## src/rtl/keypad_pkg.sv

```systemverilog
// rtl/keypad_pkg.sv - shared keypad scanner types, sizes and helpers
// Matrix geometry, key-code width and scan FSM state encodings.
package keypad_pkg;

  localparam int KEY_ROWS   = 4;
  localparam int KEY_COLS   = 4;
  localparam int KEY_CODE_W = 4;

  typedef logic [1:0] kp_state_t;

  localparam kp_state_t ST_SCAN     = 2'd0;
  localparam kp_state_t ST_DEBOUNCE = 2'd1;
  localparam kp_state_t ST_HELD     = 2'd2;
  localparam kp_state_t ST_RELEASE  = 2'd3;

  // Columns are active-low; index of the lowest-numbered pulled-down column.
  function automatic logic [1:0] lowest_low_col(input logic [KEY_COLS-1:0] cols);
    logic [1:0] idx;
    idx = 2'd0;
    for (int i = KEY_COLS - 1; i >= 0; i--) begin
      if (!cols[i]) idx = 2'(i);
    end
    return idx;
  endfunction

endpackage

```

## src/rtl/key_debounce.sv

```systemverilog
// rtl/key_debounce.sv - column synchronizer plus saturating stable-sample counter
// The scan FSM decides when to clear and when to count; the counter stops at DEBOUNCE_CYCLES-1.
module key_debounce
  import keypad_pkg::*;
#(
  parameter int DEBOUNCE_CYCLES = 1000
) (
  input  logic                IN_clk,
  input  logic                IN_reset,
  input  logic [KEY_COLS-1:0] col_async,
  input  logic                cnt_clear,
  input  logic                cnt_inc,
  output logic [KEY_COLS-1:0] col_sync,
  output logic                cnt_done
);

  localparam int               CNT_W    = $clog2(DEBOUNCE_CYCLES);
  localparam logic [CNT_W-1:0] CNT_LAST = CNT_W'(DEBOUNCE_CYCLES - 1);

  logic [KEY_COLS-1:0] sync_q1;
  logic [CNT_W-1:0]    cnt;

  assign cnt_done = (cnt == CNT_LAST);

  // Idle columns are pulled up, so the synchronizer resets to all-ones.
  always_ff @(posedge IN_clk or negedge IN_reset) begin
    if (!IN_reset) begin
      sync_q1  <= '1;
      col_sync <= '1;
      cnt      <= '0;
    end else begin
      sync_q1  <= col_async;
      col_sync <= sync_q1;
      if (cnt_clear) begin
        cnt <= '0;
      end else if (cnt_inc && !cnt_done) begin
        cnt <= cnt + 1'b1;
      end
    end
  end

endmodule

```

## src/rtl/keypad_scan.sv

```systemverilog
// rtl/keypad_scan.sv - 4x4 active-low keypad row scanner with debounced key strobe
// Define KEYPAD_SCAN_REPEAT_EN to add auto-repeat strobes while a key stays held.
module keypad_scan
  import keypad_pkg::*;
#(
  parameter int SCAN_CYCLES     = 16,
  parameter int DEBOUNCE_CYCLES = 1000,
  parameter int REPEAT_DELAY    = 500000,
  parameter int REPEAT_PERIOD   = 100000
) (
  input  logic                  IN_clk,
  input  logic                  IN_reset,
  input  logic [KEY_COLS-1:0]   IN_col,
  output logic [KEY_ROWS-1:0]   OUT_row,
  output logic [KEY_CODE_W-1:0] OUT_value,
  output logic                  OUT_key,
  output logic                  OUT_held
);

  localparam logic [15:0]         SCAN_LAST = 16'(SCAN_CYCLES - 1);
  localparam logic [KEY_ROWS-1:0] ROW0      = KEY_ROWS'(1);

  kp_state_t           state;
  logic [1:0]          row_idx;
  logic [1:0]          col_idx;
  logic [KEY_COLS-1:0] col_latched;
  logic [15:0]         scan_cnt;
  logic [KEY_COLS-1:0] col_sync;
  logic                cnt_clear;
  logic                cnt_inc;
  logic                cnt_done;
  logic                scan_last;
  logic                col_low;
  logic                pattern_stable;
  logic                strobe_now;
  logic                rpt_fire;

  key_debounce #(
    .DEBOUNCE_CYCLES(DEBOUNCE_CYCLES)
  ) u_debounce (
    .IN_clk   (IN_clk),
    .IN_reset (IN_reset),
    .col_async(IN_col),
    .cnt_clear(cnt_clear),
    .cnt_inc  (cnt_inc),
    .col_sync (col_sync),
    .cnt_done (cnt_done)
  );

  assign scan_last      = (scan_cnt == SCAN_LAST);
  assign col_low        = !col_sync[col_idx];
  assign pattern_stable = col_low && (col_sync == col_latched);
  assign strobe_now     = (state == ST_DEBOUNCE) && pattern_stable && cnt_done;
  assign OUT_row        = ~(ROW0 << row_idx);

  always_comb begin
    cnt_clear = 1'b0;
    cnt_inc   = 1'b0;
    case (state)
      ST_DEBOUNCE: cnt_inc   = pattern_stable;
      ST_RELEASE:  cnt_inc   = !col_low;
      default:     cnt_clear = 1'b1;
    endcase
  end

  always_ff @(posedge IN_clk or negedge IN_reset) begin
    if (!IN_reset) begin
      state       <= ST_SCAN;
      row_idx     <= 2'd0;
      col_idx     <= 2'd0;
      col_latched <= '1;
      scan_cnt    <= '0;
      OUT_value   <= '0;
      OUT_key     <= 1'b0;
      OUT_held    <= 1'b0;
    end else begin
      OUT_key <= 1'b0;
      case (state)
        ST_SCAN: begin
          if (!scan_last) begin
            scan_cnt <= scan_cnt + 16'd1;
          end else begin
            scan_cnt <= '0;
            if (&col_sync) begin
              row_idx <= row_idx + 2'd1;
            end else begin
              col_idx     <= lowest_low_col(col_sync);
              col_latched <= col_sync;
              state       <= ST_DEBOUNCE;
            end
          end
        end
        ST_DEBOUNCE: begin
          if (!pattern_stable) begin
            row_idx <= row_idx + 2'd1;
            state   <= ST_SCAN;
          end else if (cnt_done) begin
            OUT_value <= {row_idx, col_idx};
            OUT_key   <= 1'b1;
            OUT_held  <= 1'b1;
            state     <= ST_HELD;
          end
        end
        // Only the latched column matters here; other keys are ignored.
        ST_HELD: begin
          if (!col_low) begin
            state <= ST_RELEASE;
          end else if (rpt_fire) begin
            OUT_key <= 1'b1;
          end
        end
        ST_RELEASE: begin
          if (col_low) begin
            state <= ST_HELD;
          end else if (cnt_done) begin
            OUT_held <= 1'b0;
            row_idx  <= row_idx + 2'd1;
            state    <= ST_SCAN;
          end
        end
        default: state <= ST_SCAN;
      endcase
    end
  end

`ifdef KEYPAD_SCAN_REPEAT_EN
  localparam int RPT_MAX = (REPEAT_DELAY > REPEAT_PERIOD) ? REPEAT_DELAY : REPEAT_PERIOD;
  localparam int RPT_W   = $clog2(RPT_MAX + 1);
  localparam logic [RPT_W-1:0] RPT_FIRST = RPT_W'(REPEAT_DELAY);
  localparam logic [RPT_W-1:0] RPT_NEXT  = RPT_W'(REPEAT_PERIOD);

  logic [RPT_W-1:0] rpt_cnt;
  logic             rpt_first;

  assign rpt_fire = (state == ST_HELD) && col_low &&
                    (rpt_cnt == (rpt_first ? RPT_FIRST : RPT_NEXT));

  // Timer counts clocks since the last strobe, advancing only while truly held.
  always_ff @(posedge IN_clk or negedge IN_reset) begin
    if (!IN_reset) begin
      rpt_cnt   <= '0;
      rpt_first <= 1'b1;
    end else if (strobe_now) begin
      rpt_cnt   <= RPT_W'(1);
      rpt_first <= 1'b1;
    end else if (rpt_fire) begin
      rpt_cnt   <= RPT_W'(1);
      rpt_first <= 1'b0;
    end else if ((state == ST_HELD) && col_low && (rpt_cnt != '1)) begin
      rpt_cnt <= rpt_cnt + 1'b1;
    end
  end
`else
  logic unused_repeat_cfg;

  // Repeat timing has no effect in this build.
  assign unused_repeat_cfg = ^{32'(REPEAT_DELAY), 32'(REPEAT_PERIOD), strobe_now};
  assign rpt_fire          = 1'b0;
`endif

endmodule

```

## config.mk

```make
export PLATFORM = ihp-sg13g2
export DESIGN_NAME = keypad_scan
export DESIGN_NICKNAME = d
export VERILOG_FILES = /design/src/rtl/keypad_pkg.sv /design/src/rtl/key_debounce.sv /design/src/rtl/keypad_scan.sv
export SDC_FILE = /design/constraint.sdc
export NUM_CORES = 1
export LEC_CHECK = 0
export BUFFER_PORTS_ARGS = -buffer_cell sg13g2_buf_4
export CAP_MARGIN = 20
export CORE_MARGIN = 25
export CORE_UTILIZATION = 60
export CTS_BUF_LIST = sg13g2_buf_2 sg13g2_buf_4 sg13g2_buf_8
export CTS_CLUSTER_DIAMETER = 50
export DETAILED_ROUTE_END_ITERATION = 16
export PLACE_DENSITY = 0.83
export REMOVE_ABC_BUFFERS = 1
export SKIP_LAST_GASP = 1
export SYNTH_ARGS = -nofsm -noshare
export SYNTH_HDL_FRONTEND = slang
export SYNTH_SLANG_ARGS = --single-unit
```

## constraint.sdc

```tcl
create_clock -name IN_clk -period 3.8 [get_ports IN_clk]
set_input_delay 0.57 -clock IN_clk [delete_from_list [all_inputs] [get_ports IN_clk]]
set_output_delay 0.57 -clock IN_clk [all_outputs]
set_load 0.05 [all_outputs]
```

==> impl_metrics.yaml, run 1 <==
pwr:
  power_switching_uw: 277
  pwr-share-comb_pct: 16.4
  p_clk_share_pct: 16.0
  peakVddDrop_mv: 0.943
  powerDensity_nw_per_um2: 277
  p_seq_share_pct: 67.7
  p_leak_nw: 172
  p_int_mw: 1.02
  swShare_pct: 21.3
synth:
  ys_types: 27
  synth_area_leaders: "dfrbpq_1 (56%), mux2_1 (7.1%), xnor2_1 (4.7%), nor2_1 (2.8%), nand4_1 (2.7%)"
  synth_seq_cells: 50
  ys_seq_area_share_pct: 56.2
  synth_area_um2: 4360
  syn_avg_cell_area_um2: 19.8
  synthCells: 220
  synth_top_area_share_pct: 56.2
  yosysTopAreaCell: "dfrbpq_1"
  ys_warn_count: 1
drt:
  ant_nets: 0
  dr_total_vias: 1620
  vias_per_cell: 6.35
  drc_errors: 0
  wl_metal4_um: 109
  wl_metal3_um: 2670
  dr.pass1.iters: 4
  wl_metal2_um: 3070
  post_drt_wl_per_cell_um: 23.0
  drtIter0Drc: 112
  wl_um: 5860
setup_path:
  path_cells: "buf_4 > buf_2 > buf_1 > buf_1 > buf_1"
  critPathMaxFanout: 8
  slowest_stage: "buf_1"
  cp.arrival_ns: 1.52
  worstSetupPathType: "input pin to async pin"
  slowest_delay_ns: 0.25
  endpoint_kind: "async pin"
  required_ns: 3.86
  startpoint_type: "input pin"
  cpMostUsedCell: "buf_1"
clocking:
  h-tree-depth: 3
  clock_sinks: 50
  clockBufferDepth: 2
  holdBufCountCts: 0
  cts_made_buffers: 9
  cts_tree: "done"
  clock_latency_ns: 0.23
  clkTransAtPathRegs_ns: 0.05
  cts_resized: 0
  postCtsSetupBuffers: 0
  root_buffer: "buf_4"
placement:
  place_congestion: 0.492
  pre_cts_ws_ns: 2.08
  dpl-instance-area_um2: 4530
  dpl.hpwl_um: 4440
  placed_cells: 240
  port_buffers: 15
finish:
  final_area_um2: 4690
  n_fill_cell: 324
  n_antenna_cell: 0
  layout_commonest_cell: "dfrbpq_1"
  final_cell_mix: "dfrbpq_1 (50), buf_4 (24), inv_1 (21)"
  stdcell_count: 255
  syn_to_final_growth_pct: 7.53
  drive_gt1_share_pct: 11.4
  layout.nets: 257
grt:
  gr-total-overflow: 0
  grt_max_degree: 9
  grt_usage_pct: 4.75
  grt_pass1_vias: 1608
  antenna_found_initial: 0
  grt_pass1_wl_um: 9600
run_status:
  outcome: "finished, final reports clean"
timing:
  finalHoldViolCount: 0
  drv_slew: 0
  post-route-period-util_pct: 38.4
  rsz0062_at_grt: "no"
  fin_tns_setup_ns: 0
  fin_skew_ns: 0.00576
  max_freq_ghz: 0.685
  finalSetupViolations: 0
  setup_slack_ns: 2.34
  drv_fanout: 0
  period_minus_slack_ns: 1.46
  slew_headroom_pct: 86.8
  tightest_slew_ns: 0.330
floorplanning:
  initial_core_util_pct: 62.1
  coreArea_um2: 7030
  dieArea_um2: 18300
  chipHeight_um: 135
  die_x_um: 135
  io_pins: 16
  tap_cells: 0
  placementRows: 22
flow_run:
  cap_violations: 0
worst_hold_path:
  hp-class: "flop to flop"
==> cells by family after synthesis <==
kind of cell / count (synthesis) / share of synthesized area [%]
AO/OA/AOI/OAI: 21 / 4.66
flip-flops: 50 / 56.2
buffers and inverters: 20 / 4.79
multiplexers: 18 / 7.95
AND/OR/NAND/NOR: 93 / 20.4
XOR/XNOR: 18 / 5.99
==> worst paths after layout <==
kind                                       start                endpoint  slack (ns)  cells after the start
setup / recovery                        IN_reset       u_debounce.cnt[8]        2.34                      5
hold / removal             u_debounce.sync_q1[1]  u_debounce.col_sync[1]        0.20                      0
setup reg to reg                     scan_cnt[5]          col_latched[0]        2.37                      4
hold reg to reg            u_debounce.sync_q1[1]  u_debounce.col_sync[1]        0.20                      0
max in group IN_clk                  scan_cnt[5]          col_latched[0]        2.37                      4
min in group asynchronous               IN_reset          col_latched[1]        0.54                      1
==> power by group through the flow <==
stage / combinational, mW / sequential, mW / clock [mW]
2_1_floorplan: 0.155 / 0.874 / 0
3_3_place_gp: 0.210 / 0.884 / 0
3_5_place_dp: 0.214 / 0.888 / 0
4_1_cts: 0.215 / 0.878 / 0.212
5_1_grt: 0.230 / 0.889 / 0.233
6_report: 0.213 / 0.879 / 0.207
==> worst max-delay path: cells and delay by family <==
family | cells | cell delay [ns]
buf+inv | 5 | 0.94
==> final cells by class <==
cell class / instances / area, um2 / area share (%)
clock buffer: 9 / 131 / 2.79
multi-input combinational: 150 / 1700 / 36.3
clock inverter: 6 / 32.7 / 0.697
inverter: 15 / 81.6 / 1.74
timing repair buffer: 25 / 292 / 6.23
sequential: 50 / 2450 / 52.2
==> Yosys cell counts <==
cell / number
a21o_1: 3
a21oi_1: 8
a22oi_1: 1
and2_1: 8
and3_1: 4
and4_1: 3
buf_1: 1
buf_16: 2
buf_4: 2
dfrbpq_1: 50
inv_1: 15
mux2_1: 17
mux4_1: 1
nand2_1: 12
nand2b_1: 6
nand3_1: 10
nand4_1: 11
nor2_1: 17
nor2_2: 1
nor2b_1: 7
nor3_2: 1
nor4_1: 8
nor4_2: 2
o21ai_1: 9
or2_1: 3
xnor2_1: 14
xor2_1: 4
==> state kept, by name, indices dropped and copies added (netlist names) <==
| register | flops |
|---|---|
| OUT_held | 1 |
| OUT_key | 1 |
| OUT_value | 4 |
| col_idx | 2 |
| col_latched | 4 |
| row_idx | 2 |
| scan_cnt | 16 |
| state | 2 |
| u_debounce.cnt | 10 |
| u_debounce.col_sync | 4 |
| u_debounce.sync_q1 | 4 |
==> layer usage <==
layer   up-vias  part of all wire [%]  GRT usage (%)
Metal3       37                    46           7.48
Metal5        -                  0.20              0
Metal2      710                    52           12.0
Metal1      866                     -              -
Metal4        7                   1.9              0
==> through the flow <==
stage / util, % / hold WS, ns / power (mW)
after floorplan: - / 0.184 / 1.03
after detailed placement: 64.4 / 0.185 / 1.10
final: 66.7 / 0.196 / 1.30
after CTS: 66.7 / 0.198 / 1.30
after global placement: 64.4 / 0.184 / 1.09
after global routing: 66.7 / 0.202 / 1.35
Power figures use the tool's default switching activity.
==> inputs of run 2 (changes only) <==
--- a/config.mk
+++ b/config.mk
@@ -5,14 +5,15 @@
 export SDC_FILE = /design/constraint.sdc
 export NUM_CORES = 1
 export LEC_CHECK = 0
+export ABC_AREA = 1
 export BUFFER_PORTS_ARGS = -buffer_cell sg13g2_buf_4
 export CAP_MARGIN = 20
 export CORE_MARGIN = 25
-export CORE_UTILIZATION = 60
+export CORE_UTILIZATION = 54
 export CTS_BUF_LIST = sg13g2_buf_2 sg13g2_buf_4 sg13g2_buf_8
 export CTS_CLUSTER_DIAMETER = 50
 export DETAILED_ROUTE_END_ITERATION = 16
-export PLACE_DENSITY = 0.83
+export PLACE_DENSITY = 0.79
 export REMOVE_ABC_BUFFERS = 1
 export SKIP_LAST_GASP = 1
 export SYNTH_ARGS = -nofsm -noshare
==> constraint.sdc (replaced) <==
create_clock -name IN_clk -period 1.3 [get_ports IN_clk]
set_input_delay 0.195 -clock IN_clk [delete_from_list [all_inputs] [get_ports IN_clk]]
set_output_delay 0.195 -clock IN_clk [all_outputs]
set_load 0.05 [all_outputs]
==> impl_metrics.yaml, run 2 <==
run_status:
  outcome: "finished, final reports clean"
flow_run:
  cap_violations: 0
placement:
  dpl.hpwl_um: 4400
  pre_cts_ws_ns: -0.0276
  dpl-instance-area_um2: 4510
  place_congestion: 0.499
  port_buffers: 15
grt:
  gr-total-overflow: 0
  grt_usage_pct: 4.46
  grt_pass1_vias: 1778
  antenna_found_initial: 0
  grt_max_degree: 9
  grt_pass1_wl_um: 9800
timing:
  rsz0062_at_grt: "yes"
  max_freq_ghz: 0.795
  finalHoldViolCount: 0
  post-route-period-util_pct: 96.8
  slew_headroom_pct: 91.5
  fin_skew_ns: 0.00807
  tightest_slew_ns: 0.213
  drv_slew: 0
  finalSetupViolations: 0
  setup_slack_ns: 0.0417
  period_minus_slack_ns: 1.26
  drv_fanout: 0
synth:
  synth_comb_area_leader: "simple AND/OR/NAND/NOR gates"
  ys_seq_area_share_pct: 59.7
  synth_area_um2: 4100
  synth_seq_cells: 50
  ys_top_cells_by_count: "dfrbpq_1 (50), inv_1 (39), nand2_1 (38)"
  ys_warn_count: 1
  synth-xor-area-share_pct: 6.01
  synth-simple-area-share_pct: 20.0
  synth.most_common_cell: "dfrbpq_1"
  ys_types: 21
  synth_mux_area_share_pct: 0
  synth_ff_type: "dfrbpq_1"
  synth_top_area_share_pct: 59.7
  synthCells: 246
  synth_area_leaders: "dfrbpq_1 (60%), nand2_1 (6.7%), inv_1 (5.2%), o21ai_1 (4.9%), nor2_1 (4.1%)"
  synth_compound_area_share_pct: 8.75
  yosysTopAreaCell: "dfrbpq_1"
  syn_avg_cell_area_um2: 16.7
finish:
  top_regs: "scan_cnt (16), u_debounce.cnt (10)"
  register_area_um2: 2460
  post-route-util_pct: 67.4
  largest_reg_flops: 16
  drive_gt1_share_pct: 17.3
  layout.nets: 315
  n_fill_cell: 346
  syn_to_final_growth_pct: 18.1
  multi_input_area_um2: 1500
  layout_commonest_cell: "dfrbpq_1"
  top_register: "scan_cnt"
  final_area_um2: 4850
  n_antenna_cell: 0
  final_cell_mix: "dfrbpq_1 (44), inv_1 (41), nand2_1 (35), buf_1 (35), buf_4 (24)"
drt:
  dr_total_vias: 1739
  ant_nets: 0
  drc_errors: 0
  dr.pass1.iters: 4
  wl_um: 6010
  drtIter0Drc: 87
  post_drt_wl_per_cell_um: 19.2
  vias_per_cell: 5.56
floorplanning:
  coreArea_um2: 7190
  die_x_um: 137
  io_pins: 16
  placementRows: 22
  initial_core_util_pct: 57.1
  tap_cells: 0
  chipHeight_um: 137
  dieArea_um2: 18800
clocking:
  cts_tree: "done"
  cts_made_buffers: 9
  clkTransAtPathRegs_ns: 0.05
  clockBufferDepth: 2
  clock_latency_ns: 0.24
  root_buffer: "buf_4"
  h-tree-depth: 3
  holdBufCountCts: 0
  clock_sinks: 50
worst_hold_path:
  hold_start: "IN_col[1]"
  hp-class: "input pin to flop"
pwr:
  powerDensity_nw_per_um2: 838
  p_leak_nw: 172
  peakVddDrop_mv: 7.40
setup_path:
  worstSetupPathType: "flop to flop"
  startpoint_type: "flop"
  critPathMaxFanout: 5
  required_ns: 1.42
  r2r-start: "scan_cnt[1]"
  cp.arrival_ns: 1.38
  worstSetupStartpoint: "scan_cnt[1]"
  endpoint_kind: "flop"
[run 2: changes by cell type in the layout (fill, tap and decap cells not counted), moves of 6 or more]
cell	before	now
dfrbpq_1	50	44
inv_1	21	41
o21ai_1	9	22
and2_1	8	2
nand4_1	11	3
a21oi_1	8	14
buf_1	9	35
nand2_1	12	35
dfrbpq_2	0	6
nor4_1	8	0
mux2_1	17	0
[run 2: path summary, 6_finish.rpt]
check | slack, ns | endpoint | cells after the start
min reg2reg | 0.20 | u_debounce.col_sync[3] | 0
min | 0.08 | u_debounce.sync_q1[1] | 2
max | 0.04 | scan_cnt[14] | 9
min in group asynchronous | 0.17 | OUT_value[0] | 1
max reg2reg | 0.04 | scan_cnt[14] | 9
max in group asynchronous | 0.71 | scan_cnt[15] | 3
[run 2: routing by layer]
| metal | wire (um) | vias up | GRT usage [%] |
|---|---|---|---|
| Metal1 | - | 956 | - |
| Metal2 | 3180 | 763 | 10.8 |
| Metal3 | 2720 | 20 | 7.44 |
| Metal4 | 104 | 0 | 0 |
| Metal5 | 0 | - | 0 |
[run 2: repair_timing]
item,CTS,global route
pin swaps,1,10
setup buffers,3,8
gates resized for setup,2,21
setup endpoints to repair,5,27
[run 2: critical path, cell delays in order (launching register included)]
cell,delay (ns)
dfrbpq_2,0.20
nand2_2,0.06
nor2_2,0.07
nand4_1,0.17
nor3_2,0.13
nand4_1,0.11
buf_2,0.11
nor3_2,0.15
nand3_1,0.11
nand2_1,0.05
[run 2: kinds of logic (layout without fill, tap and decap cells)]
kind of cell	count (synthesis)	after routing
compound gates	39	39
flops	50	50
simple gates	99	99
xor+xnor	17	17
buf+inv	41	108
[run 2: power by group]
| part | total (mW) | switching (mW) | internal (mW) |
|---|---|---|---|
| Combinational | 0.895 | 0.542 | 0.353 |
| Sequential | 2.55 | 0.123 | 2.43 |
| Clock | 0.613 | 0.344 | 0.269 |
[run 2: cell type report]
type / count / area share (%)
multi-input combinational: 155 / 30.8
clock buffer: 9 / 2.70
inverter: 39 / 4.53
timing repair buffer: 54 / 10.5
sequential: 50 / 50.8
clock inverter: 6 / 0.674
[run 2: per-stage QoR]
step,hold slack (ns),power [mW],setup TNS [ns],cells
after detailed placement,0.184,3.38,-0.0276,287
after CTS,0.0639,3.99,0,305
after global routing,0.0517,4.24,-0.894,313
after global placement,0.184,3.35,0,287
final,0.0755,4.06,0,313
after floorplan,0.184,3.10,-0.506,244
